--- src/rtl/trig_link_pkg.sv ---
// Shared definitions for the trigger link serializer: default control
// characters, frame geometry, FSM states and a saturating counter helper.
package trig_link_pkg;

  localparam logic [7:0] SOF_CHAR_DEF  = 8'hFB;
  localparam logic [7:0] IDLE_CHAR_DEF = 8'hBC;
  localparam int         FRAME_LEN     = 6;
  localparam logic [1:0] HDR_VALID     = 2'b10;

  typedef enum logic [1:0] {
    IDLE = 2'd0,
    DATA = 2'd1,
    CHK  = 2'd2,
    GAP  = 2'd3
  } state_t;

  // Error/drop counters stick at all-ones so a flood of bad words stays visible.
  function automatic logic [7:0] satInc8(input logic [7:0] value);
    return (value == 8'hFF) ? value : value + 8'd1;
  endfunction

endpackage

--- src/rtl/trig_link_serializer_if.sv ---
// AXI4-Stream style trigger word channel between the trigger FIFO and the serializer.
interface trig_link_serializer_if;

  logic [31:0] tdata;
  logic        tvalid;
  logic        tready;

  modport master (output tdata, output tvalid, input tready);
  modport slave  (input tdata, input tvalid, output tready);

endinterface

--- src/rtl/trig_link_serializer.sv ---
// Turns accepted trigger words into SOF + 4 data bytes + XOR checksum frames
// on an 8b+K link, padding with idle commas and enforcing a minimum gap.
module trig_link_serializer
  import trig_link_pkg::*;
#(
  parameter logic [7:0] SOF_CHAR  = SOF_CHAR_DEF,
  parameter logic [7:0] IDLE_CHAR = IDLE_CHAR_DEF,
  parameter int         MIN_GAP   = 1
) (
  input  logic                   ifclk,
  input  logic                   rst_i,
  input  logic                   enable_i,
  trig_link_serializer_if.slave  s_trig,
  output logic [7:0]             link_o,
  output logic                   link_k_o,
  output logic [15:0]            frame_count_o,
  output logic [7:0]             hdr_err_count_o,
  output logic [7:0]             drop_count_o
);

  localparam logic [2:0] GAP_RELOAD = 3'(MIN_GAP - 1);

  state_t      r_state;
  logic [31:0] r_word;
  logic [1:0]  r_byteCnt;
  logic [2:0]  r_gapCnt;
  logic        r_ready;
  logic [7:0]  r_link;
  logic        r_linkK;
  logic [15:0] r_frameCount;
  logic [7:0]  r_hdrErrCount;
  logic [7:0]  r_dropCount;

  logic        w_accept;
  logic [7:0]  w_dataByte;
  logic [7:0]  w_checksum;

  assign w_accept   = s_trig.tvalid && r_ready;
  assign w_checksum = r_word[31:24] ^ r_word[23:16] ^ r_word[15:8] ^ r_word[7:0];

  // Most significant byte leaves the link first.
  always_comb begin
    w_dataByte = r_word[7:0];
    case (r_byteCnt)
      2'd3:    w_dataByte = r_word[31:24];
      2'd2:    w_dataByte = r_word[23:16];
      2'd1:    w_dataByte = r_word[15:8];
      default: w_dataByte = r_word[7:0];
    endcase
  end

  always_ff @(posedge ifclk or posedge rst_i) begin
    if (rst_i) begin
      r_state       <= IDLE;
      r_word        <= '0;
      r_byteCnt     <= '0;
      r_gapCnt      <= '0;
      r_ready       <= 1'b0;
      r_link        <= IDLE_CHAR;
      r_linkK       <= 1'b1;
      r_frameCount  <= '0;
      r_hdrErrCount <= '0;
      r_dropCount   <= '0;
    end else begin
      case (r_state)
        IDLE: begin
          r_link  <= IDLE_CHAR;
          r_linkK <= 1'b1;
          r_ready <= 1'b1;
          // Rejected words are still consumed so the upstream FIFO never stalls.
          if (w_accept) begin
            if (!enable_i) begin
              r_dropCount <= satInc8(r_dropCount);
            end else if (s_trig.tdata[31:30] == HDR_VALID) begin
              r_link    <= SOF_CHAR;
              r_word    <= s_trig.tdata;
              r_byteCnt <= 2'd3;
              r_ready   <= 1'b0;
              r_state   <= DATA;
            end else begin
              r_hdrErrCount <= satInc8(r_hdrErrCount);
            end
          end
        end
        DATA: begin
          r_link    <= w_dataByte;
          r_linkK   <= 1'b0;
          r_byteCnt <= r_byteCnt - 2'd1;
          if (r_byteCnt == 2'd0) begin
            r_state <= CHK;
          end
        end
        CHK: begin
          r_link       <= w_checksum;
          r_linkK      <= 1'b0;
          r_gapCnt     <= GAP_RELOAD;
          r_frameCount <= r_frameCount + 16'd1;
          r_state      <= GAP;
        end
        GAP: begin
          r_link  <= IDLE_CHAR;
          r_linkK <= 1'b1;
          if (r_gapCnt == 3'd0) begin
            r_ready <= 1'b1;
            r_state <= IDLE;
          end else begin
            r_gapCnt <= r_gapCnt - 3'd1;
          end
        end
        default: begin
          r_ready <= 1'b0;
          r_state <= IDLE;
        end
      endcase
    end
  end

  assign s_trig.tready   = r_ready;
  assign link_o          = r_link;
  assign link_k_o        = r_linkK;
  assign frame_count_o   = r_frameCount;
  assign hdr_err_count_o = r_hdrErrCount;
  assign drop_count_o    = r_dropCount;

endmodule

--- src/flat_wrapper.sv ---
// flat-port wrapper written by rule: the top's interface ports become plain ports
module trig_link_serializer_flat import trig_link_pkg::*;
#(
  parameter logic [7:0] SOF_CHAR  = SOF_CHAR_DEF,
  parameter logic [7:0] IDLE_CHAR = IDLE_CHAR_DEF,
  parameter int         MIN_GAP   = 1
)
  (ifclk, rst_i, enable_i, link_o, link_k_o, frame_count_o, hdr_err_count_o, drop_count_o, s_trig_tdata, s_trig_tvalid, s_trig_tready);
  trig_link_serializer_if s_trig_i ();
  input  logic ifclk;
  input  logic rst_i;
  input  logic enable_i;
  output logic [7:0] link_o;
  output logic link_k_o;
  output logic [15:0] frame_count_o;
  output logic [7:0] hdr_err_count_o;
  output logic [7:0] drop_count_o;
  input wire logic [$bits(s_trig_i.tdata)-1:0] s_trig_tdata;
  input wire logic [$bits(s_trig_i.tvalid)-1:0] s_trig_tvalid;
  output wire logic [$bits(s_trig_i.tready)-1:0] s_trig_tready;
  assign s_trig_i.tdata = s_trig_tdata;
  assign s_trig_i.tvalid = s_trig_tvalid;
  assign s_trig_tready = s_trig_i.tready;
  trig_link_serializer #(.SOF_CHAR(SOF_CHAR), .IDLE_CHAR(IDLE_CHAR), .MIN_GAP(MIN_GAP)) u_core (.ifclk(ifclk), .rst_i(rst_i), .enable_i(enable_i), .s_trig(s_trig_i), .link_o(link_o), .link_k_o(link_k_o), .frame_count_o(frame_count_o), .hdr_err_count_o(hdr_err_count_o), .drop_count_o(drop_count_o));
endmodule
--- config.mk ---
export PLATFORM = ihp-sg13g2
export DESIGN_NAME = trig_link_serializer_flat
export DESIGN_NICKNAME = d
export VERILOG_FILES = /design/src/rtl/trig_link_pkg.sv /design/src/rtl/trig_link_serializer_if.sv /design/src/rtl/trig_link_serializer.sv /design/src/flat_wrapper.sv
export SDC_FILE = /design/constraint.sdc
export NUM_CORES = 1
export LEC_CHECK = 0
export BUFFER_PORTS_ARGS = -buffer_cell sg13g2_buf_2
export CAP_MARGIN = 20
export CORE_ASPECT_RATIO = 0.6
export CORE_MARGIN = 20
export CORE_UTILIZATION = 35
export CTS_CLUSTER_SIZE = 6
export DETAILED_ROUTE_END_ITERATION = 10
export PLACE_DENSITY = 0.67
export SYNTH_ARGS = -nofsm -noshare
export SYNTH_HDL_FRONTEND = slang
export SYNTH_SLANG_ARGS = --single-unit
--- constraint.sdc ---
create_clock -name ifclk -period 6.1 [get_ports ifclk]
set_input_delay 1.22 -clock ifclk [delete_from_list [all_inputs] [get_ports ifclk]]
set_output_delay 1.22 -clock ifclk [all_outputs]
set_load 0.005 [all_outputs]
==> impl_metrics.tcl, run 1 <==
set metrics [dict create \
    reg2reg_slack_ns 4.55 \
    multi_input_area_sq_um 2709 \
    rsz0062_at_grt "no" \
    rr_worst_depth 5 \
    synth_seq_area_share_pct 57.65 \
    core_area_sq_um 19100 \
    placedInstanceArea_sq_um 7624 \
    crit_required_ns 6.28 \
    critPathMostFrequentCell "buf_1" \
    cts_resized 0 \
    setup_viol 0 \
    grt_max_degree 17 \
    worstMarginPinSlew_ns 0.3870 \
    cts_buffer_depth 2 \
    htree_levels 4 \
    dp_hpwl_um 9428 \
    grt_usage_pct 5.069 \
    holdPathEnd "u_core.frame_count_o[15]" \
    fin_crit_sh_pct 37.91 \
    crit_slowest_cell "nor4_1" \
    synthToLayoutAreaGrowth_pct 22.83 \
    drc 0 \
    drive_above_1_share_pct 22.97 \
    fillers 1111 \
    clock_skew_ns 0.004684 \
    synth_area_sq_um 6884 \
    syn_area_per_cell_sq_um 22.42 \
    crit_family "buffers and inverters" \
    cts_sinks 81 \
    hold_viol 0 \
    fmax_mhz 432.4 \
    initial_utilization_pct 36.04 \
    vias 2477 \
    rows 28 \
    io_buffer_count 77 \
    drt_iter0_drc 74 \
    via_per_inst 5.747 \
    power_density_nw_per_um2 245.9 \
    p_leak_nw 723.7 \
    crit_buf_inv 3 \
    peakVddDrop_uv 2442 \
    wire_per_inst_um 27.89 \
    gp_congestion 0.5040 \
    run_status "finished with violations" \
    crit_fanout 8 \
    die_h_um 148.6 \
    path_class "primary input to flop" \
    violations "fanout limit" \
    die_w_um 221.1 \
    power_mw 2.079 \
    cts_inserted_buffers 17 \
    startpoint_type "primary input" \
    grt_pass1_wl_um 18500 \
    clkLatencyLatePin_ns 0.29 \
    drt_wl_total_um 12020 \
    drv_cap 0 \
    critPathArrivalTime_ns 2.49 \
    antenna_found_initial 0 \
    r2r-start "u_core.s_trig.tready" \
    finalSetupTns_ns 0 \
    synthDistinctLibCells 32 \
    final_cell_area_sq_um 8455 \
    pin_count 78 \
    hold_depth 1 \
    max_stage_delay_ns 0.35 \
    finalCriticalPeriod_ns 2.313 \
    grt_pass1_vias 2724 \
    ys_ff_latch 81 \
    ant_nets 0 \
    slew-limit-headroom_pct 84.57 \
    synth_top_cell_area_share_pct 57.65 \
    cts_tree "done" \
    cts_root_buf "buf_8" \
    nNetsFinal 454 \
    antenna_cells 0 \
    drv_fanout 1 \
    yosys_warnings 1 \
    min-delay-start "u_core.frame_count_o[15]" \
    synth.area.top_cells "dfrbpq_1 (58%), mux2_1 (8.7%), xnor2_1 (8.6%), mux4_1 (4.4%), nand2_1 (2.2%)" \
    postSynthCellCount 307 \
    path_cells "buf_2, nand2b_1, nor4_1, buf_1, buf_1, mux2_1" \
    nWellTaps 0 \
    syn_nets 343 \
    synth_top_flop_cell "dfrbpq_1" \
    post-cts-setup-buffers 0 \
    die_area_sq_um 32850 \
    register_area_sq_um 3968 \
    ctsHoldBuffers 0 \
    utilization_pct 44.26 \
    yosys.area.top_type "dfrbpq_1" \
    maxSlewViolCount 0 \
    min_path_type "flop to flop" \
    cp-end-kind "flop" \
    drt-pass1-iter-count 4 \
    cts.clk_slew.worst_paths_ns 0.03 \
    grt.overflow.total 0 \
    timing.rr.end "u_core.r_word[16]" \
]
power breakdown:
group,internal [mW],switching [mW],total (mW)
sequential,0.965,0.103,1.07
combinational,0.260,0.176,0.436
clock,0.399,0.175,0.575
metrics by stage:
step / std cells / worst slack, ns / hold WS [ns]
floorplan: 307 / 3.268 / 0.2680
global placement: 399 / 3.511 / 0.2748
detailed placement: 399 / 3.473 / 0.2729
CTS: 431 / 3.782 / 0.2814
global route: 431 / 3.713 / 0.3059
finish: 431 / 3.787 / 0.2787
routing by layer:
metal,wire (um),GRT usage [%],up-vias
Metal1,-,-,1380
Metal2,6471,12.30,1077
Metal3,5433,8.422,20
Metal4,117,0,0
Metal5,0,0,-
registers in the layout (all words and copies together) (netlist names):
name / flops
u_core.r_word: 32
u_core.frame_count_o: 16
u_core.drop_count_o: 8
u_core.hdr_err_count_o: 8
u_core.link_o: 8
u_core.r_gapCnt: 3
u_core.r_byteCnt: 2
u_core.r_state: 2
u_core.link_k_o: 1
u_core.s_trig.tready: 1
Yosys cell counts (4+ instances only):
| master | instances |
|---|---|
| dfrbpq_1 | 81 |
| xnor2_1 | 41 |
| mux2_1 | 33 |
| nand2_1 | 21 |
| inv_1 | 15 |
| nand3_1 | 12 |
| nand2b_1 | 9 |
| xor2_1 | 9 |
| mux4_1 | 8 |
| nand4_1 | 8 |
| nor2_1 | 7 |
| nor3_1 | 7 |
| o21ai_1 | 7 |
| a21oi_1 | 6 |
| a22oi_1 | 5 |
| nor4_1 | 5 |
| a21o_1 | 4 |
| and2_1 | 4 |
| and4_1 | 4 |
kinds of logic after synthesis:
logic type | Yosys count | share of synthesized area (%)
AOI/OAI and AO/OA | 22 | 3.239
xor gates and xnor gates | 50 | 10.54
buffers and inverters | 23 | 3.005
DFF | 81 | 57.65
muxes | 41 | 13.13
and+or+nand+nor | 90 | 12.44
how the worst max path moves through the flow:
stage,from,slack (ns),endpoint,depth (start not counted)
floorplan,rst_i,3.27,u_core.drop_count_o[0],1
global placement,s_trig_tdata[30],3.51,u_core.r_word[17],6
detailed placement,s_trig_tdata[30],3.47,u_core.r_word[16],6
CTS,s_trig_tdata[30],3.78,u_core.r_word[16],6
global route,s_trig_tdata[30],3.71,u_core.r_word[9],6
finish,s_trig_tdata[30],3.79,u_core.r_word[16],6
cell type report:
type | count | share of cell area, %
multi-input cells | 203 | 32.04
repair buffers | 100 | 10.24
clock inverters | 15 | 0.9657
clock buffers | 17 | 8.863
inverters | 15 | 0.9657
flip-flops and latches | 81 | 46.93
placed cells by master, fill, tap and decap left out, types with 2 or more instances in the layout:
cell type	n
dfrbpq_1	81
buf_2	77
xnor2_1	41
mux2_1	33
inv_1	30
buf_1	23
nand2_1	21
buf_16	16
nand3_1	12
nand2b_1	9
xor2_1	9
nand4_1	8
mux4_1	8
nor2_1	7
o21ai_1	7
nor3_1	7
a21oi_1	6
nor4_1	5
a22oi_1	5
and2_1	4
and4_1	4
a21o_1	4
nand3b_1	2
or2_1	2
nor2b_1	2
and3_1	2
Note: power is estimated with default switching activity, not from simulation.
==> run 2: changes to the inputs <==
--- a/config.mk
+++ b/config.mk
@@ -5,6 +5,7 @@
 export SDC_FILE = /design/constraint.sdc
 export NUM_CORES = 1
 export LEC_CHECK = 0
+export ABC_AREA = 1
 export BUFFER_PORTS_ARGS = -buffer_cell sg13g2_buf_2
 export CAP_MARGIN = 20
 export CORE_ASPECT_RATIO = 0.6
@@ -12,7 +13,7 @@
 export CORE_UTILIZATION = 35
 export CTS_CLUSTER_SIZE = 6
 export DETAILED_ROUTE_END_ITERATION = 10
-export PLACE_DENSITY = 0.67
+export PLACE_DENSITY = 0.68
 export SYNTH_ARGS = -nofsm -noshare
 export SYNTH_HDL_FRONTEND = slang
 export SYNTH_SLANG_ARGS = --single-unit
==> constraint.sdc (replaced) <==
create_clock -name ifclk -period 2.3 [get_ports ifclk]
set_input_delay 0.46 -clock ifclk [delete_from_list [all_inputs] [get_ports ifclk]]
set_output_delay 0.46 -clock ifclk [all_outputs]
set_load 0.005 [all_outputs]
==> run 2 against run 1 <==
Effect of this change:
- the flow still finishes with violations (fanout limit)
- worst hold slack gained 0.012 ns
- first-iteration DRC count rose by 28%
- via count up 3.6%
- die area is 2.4% lower
- register-to-register slack worse by 3.7 ns
- sequential share of layout area is 0.67 points higher
- area after synthesis decreased by 3.1%
- synthesized cell count rose by 10%
==> impl_metrics.tcl, run 2 <==
set metrics [dict create \
    run_status "finished with violations" \
    violations "fanout limit" \
    drv_cap 0 \
    maxSlewViolCount 0 \
    post-cts-setup-buffers 0 \
    antenna_found_initial 0 \
    die_w_um 218.2 \
    min_path_type "flop to flop" \
    crit_required_ns 2.46 \
    multi_input_area_sq_um 2488 \
    syn_area_per_cell_sq_um 19.73 \
    final_cells 466 \
    cts_inserted_buffers 17 \
    cts_sinks 81 \
    vias 2566 \
    critPathArrivalTime_ns 1.58 \
    ys_ff_latch 81 \
    startpoint_type "flop" \
    fmax_mhz 705.7 \
    drive_above_1_share_pct 21.67 \
    hold_depth 1 \
    peakVddDrop_uv 26750 \
    path_class "flop to flop" \
    worstMarginPinSlew_ns 0.4467 \
    hold-worst-slack_ns 0.2906 \
    grt_pass1_wl_um 19170 \
    via_per_inst 5.506 \
    layout_commonest_cell "dfrbpq_1" \
    nNetsFinal 489 \
    placedInstanceArea_sq_um 7504 \
    ctsHoldBuffers 0 \
    drt_iter0_drc 95 \
    synth.most_common_cell "dfrbpq_1" \
    grt.overflow.total 0 \
    rr_worst_depth 7 \
    yosys.area.top_type "dfrbpq_1" \
    gp_congestion 0.5109 \
    synth_top_flop_cell "dfrbpq_1" \
    drt-pass1-iter-count 4 \
    die_h_um 146.9 \
    hold_viol 0 \
    nWellTaps 0 \
    largest_reg_flops 32 \
    dp_hpwl_um 9713 \
    cts_buffer_depth 2 \
    drv_fanout 1 \
    wire_per_inst_um 26.32 \
    setup_viol 0 \
    p_leak_nw 670.1 \
    cts_resized 0 \
    synth_area_sq_um 6670 \
    postSynthCellCount 338 \
    rsz0062_at_grt "no" \
    synth.area.top_cells "dfrbpq_1 (59%), mux2_1 (8.2%), xnor2_1 (6.5%), nand2_1 (4.6%), xor2_1 (3.9%)" \
    grt_usage_pct 5.284 \
    power_density_nw_per_um2 638.5 \
    grt_max_degree 17 \
    final_cell_area_sq_um 8335 \
    clkLatencyLatePin_ns 0.29 \
    synthDistinctLibCells 22 \
    dpl_worst_slack_ns 0.6458 \
    synthTopCellsByCount "dfrbpq_1 (81), nand2_1 (42), inv_1 (32), mux2_1 (30), xnor2_1 (30)" \
    ant_nets 0 \
    htree_levels 4 \
    fin_crit_sh_pct 61.61 \
    syn_nets 374 \
    die_area_sq_um 32060 \
    place_inst 434 \
    largest-register "u_core.r_word" \
    slew-limit-headroom_pct 82.18 \
    antenna_cells 0 \
    pin_count 78 \
    synth_top_cell_area_share_pct 59.50 \
    utilization_pct 45.99 \
    initial_utilization_pct 36.80 \
    yosys_warnings 1 \
    drt_wl_total_um 12270 \
    cp-end-kind "flop" \
    finalCriticalPeriod_ns 1.417 \
    synth_seq_area_share_pct 59.50 \
    rows 27 \
    final_cell_mix "dfrbpq_1 (81), buf_2 (78), inv_1 (47), nand2_1 (42)" \
    clock_skew_ns 0.004382 \
    cts_root_buf "buf_8" \
    synthToLayoutAreaGrowth_pct 24.97 \
    io_buffer_count 77 \
    cts.clk_slew.worst_paths_ns 0.03 \
    grt_pass1_vias 2926 \
    finalSetupTns_ns 0 \
    core_area_sq_um 18130 \
    crit_fanout 4 \
    cts_tree "done" \
    fin_ws_ns 0.8830 \
    drc 0 \
    register_area_sq_um 3968 \
    power_mw 5.322 \
    fillers 1039 \
]
[run 2: critical path, stage by stage, from the launching register on]
cell,delay [ns]
dfrbpq_1,0.22
nand2_2,0.08
nor2_2,0.10
nand4_1,0.18
nor3_2,0.14
nand4_1,0.27
nor3_1,0.18
xnor2_1,0.12
[run 2: worst paths after layout]
check	endpoint	startpoint	slack, ns
setup / recovery	u_core.frame_count_o[15]	u_core.frame_count_o[0]	0.88
hold / removal	u_core.r_gapCnt[2]	u_core.r_gapCnt[2]	0.29
setup reg to reg	u_core.frame_count_o[15]	u_core.frame_count_o[0]	0.88
hold reg to reg	u_core.r_gapCnt[2]	u_core.r_gapCnt[2]	0.29
max in group asynchronous	u_core.drop_count_o[7]	rst_i	1.21
min in group asynchronous	u_core.r_word[7]	rst_i	0.51
[run 2: cell type report]
| cell class | instances | share of cell area (%) |
|---|---|---|
| Clock inverter | 15 | 0.9795 |
| Inverter | 32 | 2.090 |
| Clock buffer | 17 | 8.990 |
| Sequential cell | 81 | 47.61 |
| Multi-Input combinational cell | 220 | 29.84 |
| Timing Repair Buffer | 101 | 10.49 |
[run 2: report_power, final]
part | internal [mW] | total [mW] | switching (mW)
clock | 1.06 | 1.52 | 0.462
combinational | 0.523 | 1.01 | 0.491
sequential | 2.54 | 2.79 | 0.243
total | 4.13 | 5.32 | 1.20
[run 2: kinds of logic (layout without fill, tap and decap cells)]
family	Yosys count	after routing	share of synthesized area, %
buf+inv	37	165	3.210
flops	81	81	59.50
compound gates	42	42	6.250
mux	30	30	8.162
xor+xnor	48	48	10.45
simple gates	100	100	12.43
[run 2: metal layers]
layer	up-vias	track usage, %	routed length [um]
Metal5	-	0	0
Metal1	1427	-	-
Metal4	0	0	39
Metal3	8	9.468	5951
Metal2	1131	11.92	6274
==> run 3: changes to the inputs <==
--- a/config.mk
+++ b/config.mk
@@ -13,7 +13,7 @@
 export CORE_UTILIZATION = 35
 export CTS_CLUSTER_SIZE = 6
 export DETAILED_ROUTE_END_ITERATION = 10
-export PLACE_DENSITY = 0.68
+export PLACE_DENSITY = 0.7
 export SYNTH_ARGS = -nofsm -noshare
 export SYNTH_HDL_FRONTEND = slang
 export SYNTH_SLANG_ARGS = --single-unit
==> constraint.sdc (replaced) <==
create_clock -name ifclk -period 1.3 [get_ports ifclk]
set_input_delay 0.26 -clock ifclk [delete_from_list [all_inputs] [get_ports ifclk]]
set_output_delay 0.26 -clock ifclk [all_outputs]
set_load 0.005 [all_outputs]
==> run 3 against run 2 <==
Effect of this change:
- the flow still finishes with violations (fanout limit)
- wire length grew 2.3%
- non-clock buffer count grew 18
- combinational power grew 85%
- clock skew is essentially flat
- sequential power grew 77%
==> impl_metrics.tcl, run 3 (synthesis results as in run 2) <==
set metrics [dict create \
    p_leak_nw 652.2 \
    path_cells "nand2_2, nor2_2, nand4_1, nor3_2, nand4_1, buf_1, nor3_2, xnor2_1" \
    fin_crit_sh_pct 95.12 \
    wl_metal3_um 5997 \
    cts_inserted_buffers 17 \
    highest-signal-layer "Metal4" \
    place_inst 444 \
    drc 0 \
    crit_required_ns 1.47 \
    final_cell_mix "buf_2 (79), dfrbpq_1 (78), inv_1 (46), nand2_1 (39), buf_1 (34)" \
    crit_fanout 3 \
    largest-register "u_core.r_word" \
    peakVddDrop_uv 14380 \
    grt_pass1_vias 3051 \
    via_per_inst 5.529 \
    crit_slowest_cell "dfrbpq_2" \
    register_area_sq_um 3974 \
    rr_worst_depth 8 \
    drt_wl_total_um 12550 \
    cts_tree "done" \
    core_area_sq_um 18130 \
    startpoint_type "flop" \
    rows 27 \
    drv_fanout 1 \
    cts.clk_slew.worst_paths_ns 0.03 \
    slew-limit-headroom_pct 87.79 \
    rsz0062_at_grt "yes" \
    drv_cap 0 \
    die_h_um 146.9 \
    pin_count 78 \
    r2r-start "u_core.frame_count_o[1]" \
    gp_congestion 0.5195 \
    timing.rr.end "u_core.frame_count_o[15]" \
    cts_sinks 81 \
    utilization_pct 47.36 \
    max_stage_delay_ns 0.20 \
    hold_viol 0 \
    placedInstanceArea_sq_um 7660 \
    clkLatencyLatePin_ns 0.29 \
    clock_skew_ns 0.004837 \
    htree_levels 4 \
    antenna_found_initial 0 \
    grt_usage_pct 5.478 \
    worstMarginPinSlew_ns 0.3062 \
    run_status "finished with violations" \
    power_density_nw_per_um2 1106 \
    critPathArrivalTime_ns 1.41 \
    wire_per_inst_um 25.93 \
    antenna_cells 0 \
    path_class "flop to flop" \
    drt_iter0_drc 94 \
    die_w_um 218.2 \
    vias 2676 \
    initial_utilization_pct 36.80 \
    multi_input_area_sq_um 2517 \
    final_cells 484 \
    nWellTaps 0 \
    dpl_worst_slack_ns -0.02663 \
    hold_depth 2 \
    nNetsFinal 507 \
    grt.overflow.total 0 \
    die_area_sq_um 32060 \
    hold-worst-slack_ns 0.1537 \
    min_path_type "primary input to flop" \
    reg2reg_slack_ns 0.06 \
    power_mw 9.498 \
    fmax_mhz 808.7 \
    maxSlewViolCount 0 \
    final_cell_area_sq_um 8584 \
    fin_ws_ns 0.06341 \
    largest_reg_flops 32 \
    layout_commonest_cell "buf_2" \
    io_buffer_count 77 \
    min-delay-start "s_trig_tdata[6]" \
    holdPathEnd "u_core.r_word[6]" \
    ant_nets 0 \
    finalSetupTns_ns 0 \
    drive_above_1_share_pct 24.59 \
    finalCriticalPeriod_ns 1.237 \
    synthToLayoutAreaGrowth_pct 28.70 \
    violations "fanout limit" \
    setup_viol 0 \
    cts_root_buf "buf_8" \
    metal4WireLength_um 124 \
    dp_hpwl_um 9927 \
    cp-end-kind "flop" \
    grt_max_degree 17 \
    cts_buffer_depth 2 \
    wirelength_metal2_um 6428 \
    drt-pass1-iter-count 4 \
    fillers 1062 \
    grt_pass1_wl_um 19850 \
]
## run 3: timing repair
action / 4_1_cts / 5_1_grt
cloned: 0 / 0
gates resized for setup: 0 / 10
hold endpoints to repair: 0 / 0
pin swaps: 1 / 4
hold buffers: 0 / 0
setup buffers: 2 / 6
endpoints found under the setup margin: 3 / 17
## run 3: critical path, delay by kind of cell (launching register included)
family                    cells  cell delay (ns)
and+or+nand+nor               6             0.70
DFF                           1             0.20
buffers and inverters         1             0.12
xor gates and xnor gates      1             0.09
## run 3: metal layers
metal,GRT usage (%),up-vias
Metal5,0,-
Metal4,0,0
Metal3,9.426,34
Metal2,12.87,1184
Metal1,-,1458
## run 3: area by class of cell
class	instances	area share [%]
Multi-Input combinational cell	220	29.32
Inverter	32	2.050
Clock buffer	17	8.730
Clock inverter	15	0.9512
Timing Repair Buffer	119	12.66
Sequential cell	81	46.29
## run 3: worst max path at each step
| stage | from | endpoint | slack (ns) | cells past startpoint |
|---|---|---|---|---|
| global route | u_core.frame_count_o[2] | u_core.frame_count_o[15] | -0.02 | 8 |
| detailed placement | u_core.frame_count_o[1] | u_core.frame_count_o[15] | -0.03 | 7 |
| finish | u_core.frame_count_o[1] | u_core.frame_count_o[15] | 0.06 | 8 |
| global placement | u_core.frame_count_o[3] | u_core.frame_count_o[14] | 0.04 | 9 |
| CTS | u_core.frame_count_o[1] | u_core.frame_count_o[14] | 0.01 | 9 |
| floorplan | u_core.frame_count_o[0] | u_core.frame_count_o[15] | 0.09 | 7 |
## run 3: power breakdown
part / switching, mW / internal (mW)
logic: 0.896 / 0.973
clock network: 0.828 / 1.87
registers: 0.416 / 4.51
